===== src/rtl/pixel_skip_ctrl.sv =====
// Multi-channel pixel-increment forcer with a lookahead FIFO for raster-ahead found pixels.
// Define PIXEL_SKIP_STATS_EN to implement dropCount/missCount; otherwise both read 0.
module pixel_skip_ctrl #(
    parameter int CHANNELS = 4,
    parameter int COORD_W  = 11,
    parameter int DEPTH    = 8,
    parameter int STAT_W   = 16
) (
    input  logic                          gpuClock,
    input  logic                          gpuReset,
    input  logic                          frameStart,
    input  logic [COORD_W-1:0]            xPixel_pixelCnt,
    input  logic [COORD_W-1:0]            yPixel_pixelCnt,
    input  logic [CHANNELS-1:0]           pixelFound_palette,
    input  logic [CHANNELS*COORD_W-1:0]   xPixel_palette,
    input  logic [CHANNELS*COORD_W-1:0]   yPixel_palette,
    output logic                          pixelIncForce,
    output logic [$clog2(DEPTH):0]        fifoCount,
    output logic                          fifoFull,
    output logic [STAT_W-1:0]             dropCount,
    output logic [STAT_W-1:0]             missCount
);
    localparam int PTR_W = $clog2(DEPTH);
    localparam int CNT_W = PTR_W + 1;
    localparam int ENT_W = 2 * COORD_W;

    // Keys are {y, x}: unsigned order on the concatenation is raster order.
    logic [ENT_W-1:0] c_key;
    logic [ENT_W-1:0] keys [CHANNELS];
    logic [ENT_W-1:0] mem [DEPTH];
    logic [ENT_W-1:0] head;
    logic [ENT_W-1:0] cand;
    logic [ENT_W-1:0] last_key;
    logic             last_valid;
    logic [PTR_W-1:0] rd_ptr;
    logic [PTR_W-1:0] wr_ptr;
    logic [CNT_W-1:0] count;
    logic             direct_hit;
    logic             cand_valid;
    logic             head_hit;
    logic             head_stale;
    logic             pop;
    logic             push_req;
    logic             push;
    logic             full;
    logic             drop_full;

    assign c_key = {yPixel_pixelCnt, xPixel_pixelCnt};

    for (genvar g = 0; g < CHANNELS; g++) begin : g_keys
        assign keys[g] = {yPixel_palette[g*COORD_W +: COORD_W], xPixel_palette[g*COORD_W +: COORD_W]};
    end

    always_comb begin
        direct_hit = 1'b0;
        cand_valid = 1'b0;
        cand       = '0;
        for (int unsigned i = 0; i < CHANNELS; i++) begin
            if (pixelFound_palette[i] && keys[i] == c_key)
                direct_hit = 1'b1;
            if (pixelFound_palette[i] && keys[i] > c_key && !cand_valid) begin
                cand_valid = 1'b1;
                cand       = keys[i];
            end
        end
    end

    assign full       = (count == CNT_W'(DEPTH));
    assign head       = mem[rd_ptr];
    assign head_hit   = !frameStart && count != '0 && head == c_key;
    assign head_stale = !frameStart && count != '0 && head < c_key;
    assign pop        = head_hit | head_stale;
    assign push_req   = !frameStart && cand_valid && !(last_valid && last_key == cand);
    assign push       = push_req && (!full || pop);
    assign drop_full  = push_req && full && !pop;

    always_ff @(posedge gpuClock or posedge gpuReset) begin
        if (gpuReset) begin
            pixelIncForce <= 1'b0;
            rd_ptr        <= '0;
            wr_ptr        <= '0;
            count         <= '0;
            last_valid    <= 1'b0;
            last_key      <= '0;
        end else begin
            pixelIncForce <= direct_hit | head_hit;
            if (frameStart) begin
                rd_ptr     <= '0;
                wr_ptr     <= '0;
                count      <= '0;
                last_valid <= 1'b0;
            end else begin
                if (pop)
                    rd_ptr <= rd_ptr + PTR_W'(1);
                if (push) begin
                    wr_ptr     <= wr_ptr + PTR_W'(1);
                    last_key   <= cand;
                    last_valid <= 1'b1;
                end
                count <= count + CNT_W'(push) - CNT_W'(pop);
            end
        end
    end

    always_ff @(posedge gpuClock) begin
        if (push)
            mem[wr_ptr] <= cand;
    end

    assign fifoCount = count;
    assign fifoFull  = full;

`ifdef PIXEL_SKIP_STATS_EN
    localparam int INC_W = $clog2(CHANNELS + 2);

    logic [INC_W-1:0]  n_ahead;
    logic [INC_W-1:0]  n_behind;
    logic [INC_W-1:0]  drop_inc;
    logic [INC_W-1:0]  miss_inc;
    logic [STAT_W-1:0] drop_q;
    logic [STAT_W-1:0] miss_q;

    function automatic logic [STAT_W-1:0] sat_add(input logic [STAT_W-1:0] a, input logic [INC_W-1:0] b);
        logic [STAT_W:0] s;
        s = {1'b0, a} + (STAT_W+1)'(b);
        return s[STAT_W] ? '1 : s[STAT_W-1:0];
    endfunction

    always_comb begin
        n_ahead  = '0;
        n_behind = '0;
        for (int unsigned i = 0; i < CHANNELS; i++) begin
            if (pixelFound_palette[i] && keys[i] > c_key)
                n_ahead = n_ahead + INC_W'(1);
            if (pixelFound_palette[i] && keys[i] < c_key)
                n_behind = n_behind + INC_W'(1);
        end
        // A flush cycle has no push, so surplus ahead channels are not counted as drops then.
        drop_inc = (frameStart || n_ahead == '0) ? INC_W'(drop_full) : n_ahead - INC_W'(1) + INC_W'(drop_full);
        miss_inc = n_behind + INC_W'(head_stale);
    end

    always_ff @(posedge gpuClock or posedge gpuReset) begin
        if (gpuReset) begin
            drop_q <= '0;
            miss_q <= '0;
        end else begin
            drop_q <= sat_add(drop_q, drop_inc);
            miss_q <= sat_add(miss_q, miss_inc);
        end
    end

    assign dropCount = drop_q;
    assign missCount = miss_q;
`else
    assign dropCount = '0;
    assign missCount = '0;
`endif

endmodule

===== config.mk =====
export PLATFORM = asap7
export DESIGN_NAME = pixel_skip_ctrl
export DESIGN_NICKNAME = d
export VERILOG_FILES = /design/src/rtl/pixel_skip_ctrl.sv
export SDC_FILE = /design/constraint.sdc
export NUM_CORES = 1
export LEC_CHECK = 0
export BUFFER_PORTS_ARGS = -buffer_cell BUFx3_ASAP7_75t_R
export CORE_ASPECT_RATIO = 1.75
export CORE_MARGIN = 1
export CORE_UTILIZATION = 55
export CORNER = WC
export CTS_CLUSTER_DIAMETER = 5
export CTS_CLUSTER_SIZE = 20
export DETAILED_ROUTE_END_ITERATION = 16
export GPL_ROUTABILITY_DRIVEN = 1
export MAX_ROUTING_LAYER = M5
export PLACE_DENSITY = 0.76
export SETUP_SLACK_MARGIN = 40.0
export SLEW_MARGIN = 10
export SYNTH_ARGS = -nofsm -noshare
export SYNTH_HDL_FRONTEND = slang
export SYNTH_SLANG_ARGS = --single-unit

===== constraint.sdc =====
# times in ps, capacitances in fF
create_clock -name gpuClock -period 1250 [get_ports gpuClock]
set_input_delay 187.5 -clock gpuClock [delete_from_list [all_inputs] [get_ports gpuClock]]
set_output_delay 187.5 -clock gpuClock [all_outputs]
set_load 2 [all_outputs]

==> out/qor.yml <==
run_status:
  outcome: "completed"
routing:
  wl_per_cell_um: 2.97
  m3_length_um: 3670
  drt-initial-drc-count: 415
  via_per_inst: 8.45
  dr_wl_m4_um: 582
  wl_um: 6710
  num_vias: 19100
  drt_pass1_iterations: 6
  postRouteAntennaNets: 0
  wl_m2_um: 2000
  drc: 0
floorplanning:
  fp.coreArea_um2: 427
  io_pins: 155
  die_w_um: 17.7
  die_height_um: 29.5
  start_util_pct: 55.6
  num_rows: 101
  die_area_um2: 522
setup_path:
  timing.rr.start: "rd_ptr[1]"
  worstReg2RegEnd: "fifoCount[2]"
  reg2reg_slack_ps: 68
  startpoint_type: "flop"
  crit_type: "reg2reg"
  r2r_cells: 18
  end_kind: "flop"
  critPathMaxFanout: 11
  cp.required_ps: 1333
  cp_data_arrival_time_ps: 1266
layout:
  fill_cells: 2336
  drive_gt1_share_pct: 37.5
  diodes: 0
  nNetsFinal: 2175
  area_growth_syn_to_layout_pct: 7.78
  multi_input_area_um2: 151
  final-instance-count-excl-fill: 2263
  seqCellArea_um2: 64.2
  final_util_pct: 59.9
timing:
  worst_slack_ps: 67.7
  setup_viol: 0
  relSlewSlack_pct: 18.9
  finalHoldViolCount: 0
  setup_tns_ps: 0
  finalCritPeriodShare_pct: 94.6
  max_clock_freq_mhz: 846
  fin_crit_ps: 1182
  slew_violations: 0
  rsz0062_at_grt: "no"
  hold_ws_ps: 78.1
  fin_skew_ps: 12.0
  worst_slew_pin_slew_ps: 260
clocking:
  clock-sinks: 210
  root_buffer: "BUFx8"
  cts_buffer_depth: 3
  ctsResizeCount: 0
  htreeDepth: 1
  cts_tree: "done"
  postCtsSetupBuffers: 0
  cts_buffers: 14
  clk_pin_slew_ps: 21
  cts_hold_buffers: 0
  clkLatencyLatePin_ps: 118
min_path:
  hold_path_depth: 1
  hp-class: "reg2reg"
  min_from: "mem[4][3]"
  holdPathEnd: "mem[4][3]"
logic_synthesis:
  synth_cell_types: 51
  synthFlopType: "DFFHQNx1"
  syn_area_um2: 237
  syn_inst: 1937
  async_flop_share_pct: 16.2
  synth_seq_cells: 210
  yosysSeqAreaShare_pct: 27.0
  synth_warnings: 1
  synth.avg_cell_area_um2: 0.123
placed_design:
  post-place-ws_ps: 20.2
  place_hpwl_um: 5220
  place_congestion: 0.780
  placedCellCount: 2243
  port_buffers: 122
global_route:
  grt_pass1_vias: 17400
  track_usage_pct: 19.6
  grt_pass1_wl_um: 9850
  overflow: 0
  grt_max_degree: 47
power_and_ir_drop:
  ir_drop_mv: 1.30
  powerDensity_nw_per_um2: 3060
  p_leak_uw: 2.91
run:
  cap_violations: 0
-- flip-flops by register name, indices dropped and copies added, names as in the netlist --
signal	flops
mem	176
last_key	22
last_valid	1
fifoCount	4
pixelIncForce	1
rd_ptr	3
wr_ptr	3
-- report_power, final --
group | leakage [µW] | internal (µW) | switching (µW)
sequential | 0.612 | 230 | 39.9
combinational | 2.20 | 213 | 183
clock | 0.100 | 60.1 | 53.7
-- cell usage after synthesis (4+ instances only) --
cell,count,share of area [%]
DFFHQNx1,176,22
OR3x1,61,2.2
AO21x1,111,4.1
AOI21x1,138,6.8
MAJx2,20,1.1
OR5x1,14,0.69
XNOR2x2,82,5.5
NOR2x1,50,1.8
AO211x2,14,1.4
DFFASRHQNx1,34,5.4
OA31x2,6,0.55
OAI22x1,4,0.25
AO22x1,23,1.3
OA21x2,120,5.2
AO221x1,28,1.7
AO32x1,5,0.25
INVx1,190,3.5
OAI21x1,17,0.83
NAND2x2,6,0.37
AND2x2,78,2.9
AND4x1,13,0.56
AND3x1,141,5.2
BUFx2,130,4.0
NOR3x1,9,0.61
BUFx3,34,1.3
XOR2x2,18,1.2
AOI22x1,11,0.68
OA211x2,154,7.6
NAND3x1,8,0.54
NAND2x1,138,5.1
AND5x1,4,0.20
BUFx6f,7,0.43
AO31x2,7,0.69
OR2x2,12,0.44
BUFx4f,7,0.34
AOI211x1,19,1.4
OR4x1,27,1.2
-- final cells by class --
type,count,area share [%]
clock buffers,18,1.79
clock inverters,2,0.0683
inverters,193,3.35
multi-input cells,1354,58.8
flip-flops and latches,210,25.1
well taps,202,2.30
tie cells,66,1.13
repair buffers,218,7.42
-- metrics by stage --
stage,total power (µW),area [µm²]
floorplan,610,242
global placement,661,251
detailed placement,667,251
CTS,778,256
global route,801,256
finish,783,256
-- kinds of logic after synthesis --
kind of cell    share of synthesized area, %
buf+inv                                 9.60
xor+xnor                                6.97
fa+ha+maj                               1.19
simple gates                            21.9
compound gates                          33.3
other cells                           0.0368
flops                                   27.0
-- how the worst max path moves through the flow --
stage / startpoint / endpoint / slack [ps]
floorplan: xPixel_pixelCnt[9] / fifoCount[2] / 33
global placement: yPixel_pixelCnt[5] / fifoCount[2] / 22
detailed placement: yPixel_pixelCnt[9] / fifoCount[2] / 20
CTS: rd_ptr[1] / fifoCount[2] / 78
global route: rd_ptr[1] / fifoCount[2] / 50
finish: rd_ptr[1] / fifoCount[2] / 68
-- critical path, stage by stage, from the launching register on --
cell and delay [ps]:
DFFASRHQNx1 166, BUFx2 92, NAND2x1 21, OA211x2 56
OR3x1 60, AND3x1 37, OR5x1 82, OR5x1 70
OR5x1 89, OA211x2 65, OA21x2 45, AOI21x1 62
OAI21x1 45, XNOR2x2 51, AND2x4 30, FAx1 33
XNOR2x2 67, XNOR2x2 43, AND2x2 29
-- cell usage in the layout (no fill, tap or decap), types with 20 or more instances in the layout --
| cell | count |
|---|---|
| INVx1 | 187 |
| BUFx2 | 70 |
| NOR2x1 | 50 |
| AOI21x1 | 138 |
| DFFASRHQNx1 | 34 |
| MAJx2 | 20 |
| AND3x1 | 141 |
| OA21x2 | 120 |
| AO221x1 | 28 |
| OA211x2 | 154 |
| AO21x1 | 111 |
| OR3x1 | 61 |
| NAND2x1 | 138 |
| XNOR2x2 | 82 |
| BUFx3 | 133 |
| DFFHQNx1 | 176 |
| TIEHIx1 | 34 |
| AO22x1 | 23 |
| TIELOx1 | 32 |
| OR4x1 | 27 |
| AND2x2 | 77 |
-- metal layers --
| layer | share of wire [%] | track usage [%] |
|---|---|---|
| M7 | 0 | - |
| M6 | 0 | - |
| M5 | 6.7 | 6.75 |
| M4 | 8.7 | 1.53 |
| M3 | 55 | 35.6 |
| M2 | 30 | 28.3 |
(Power assumes the default switching activity.)
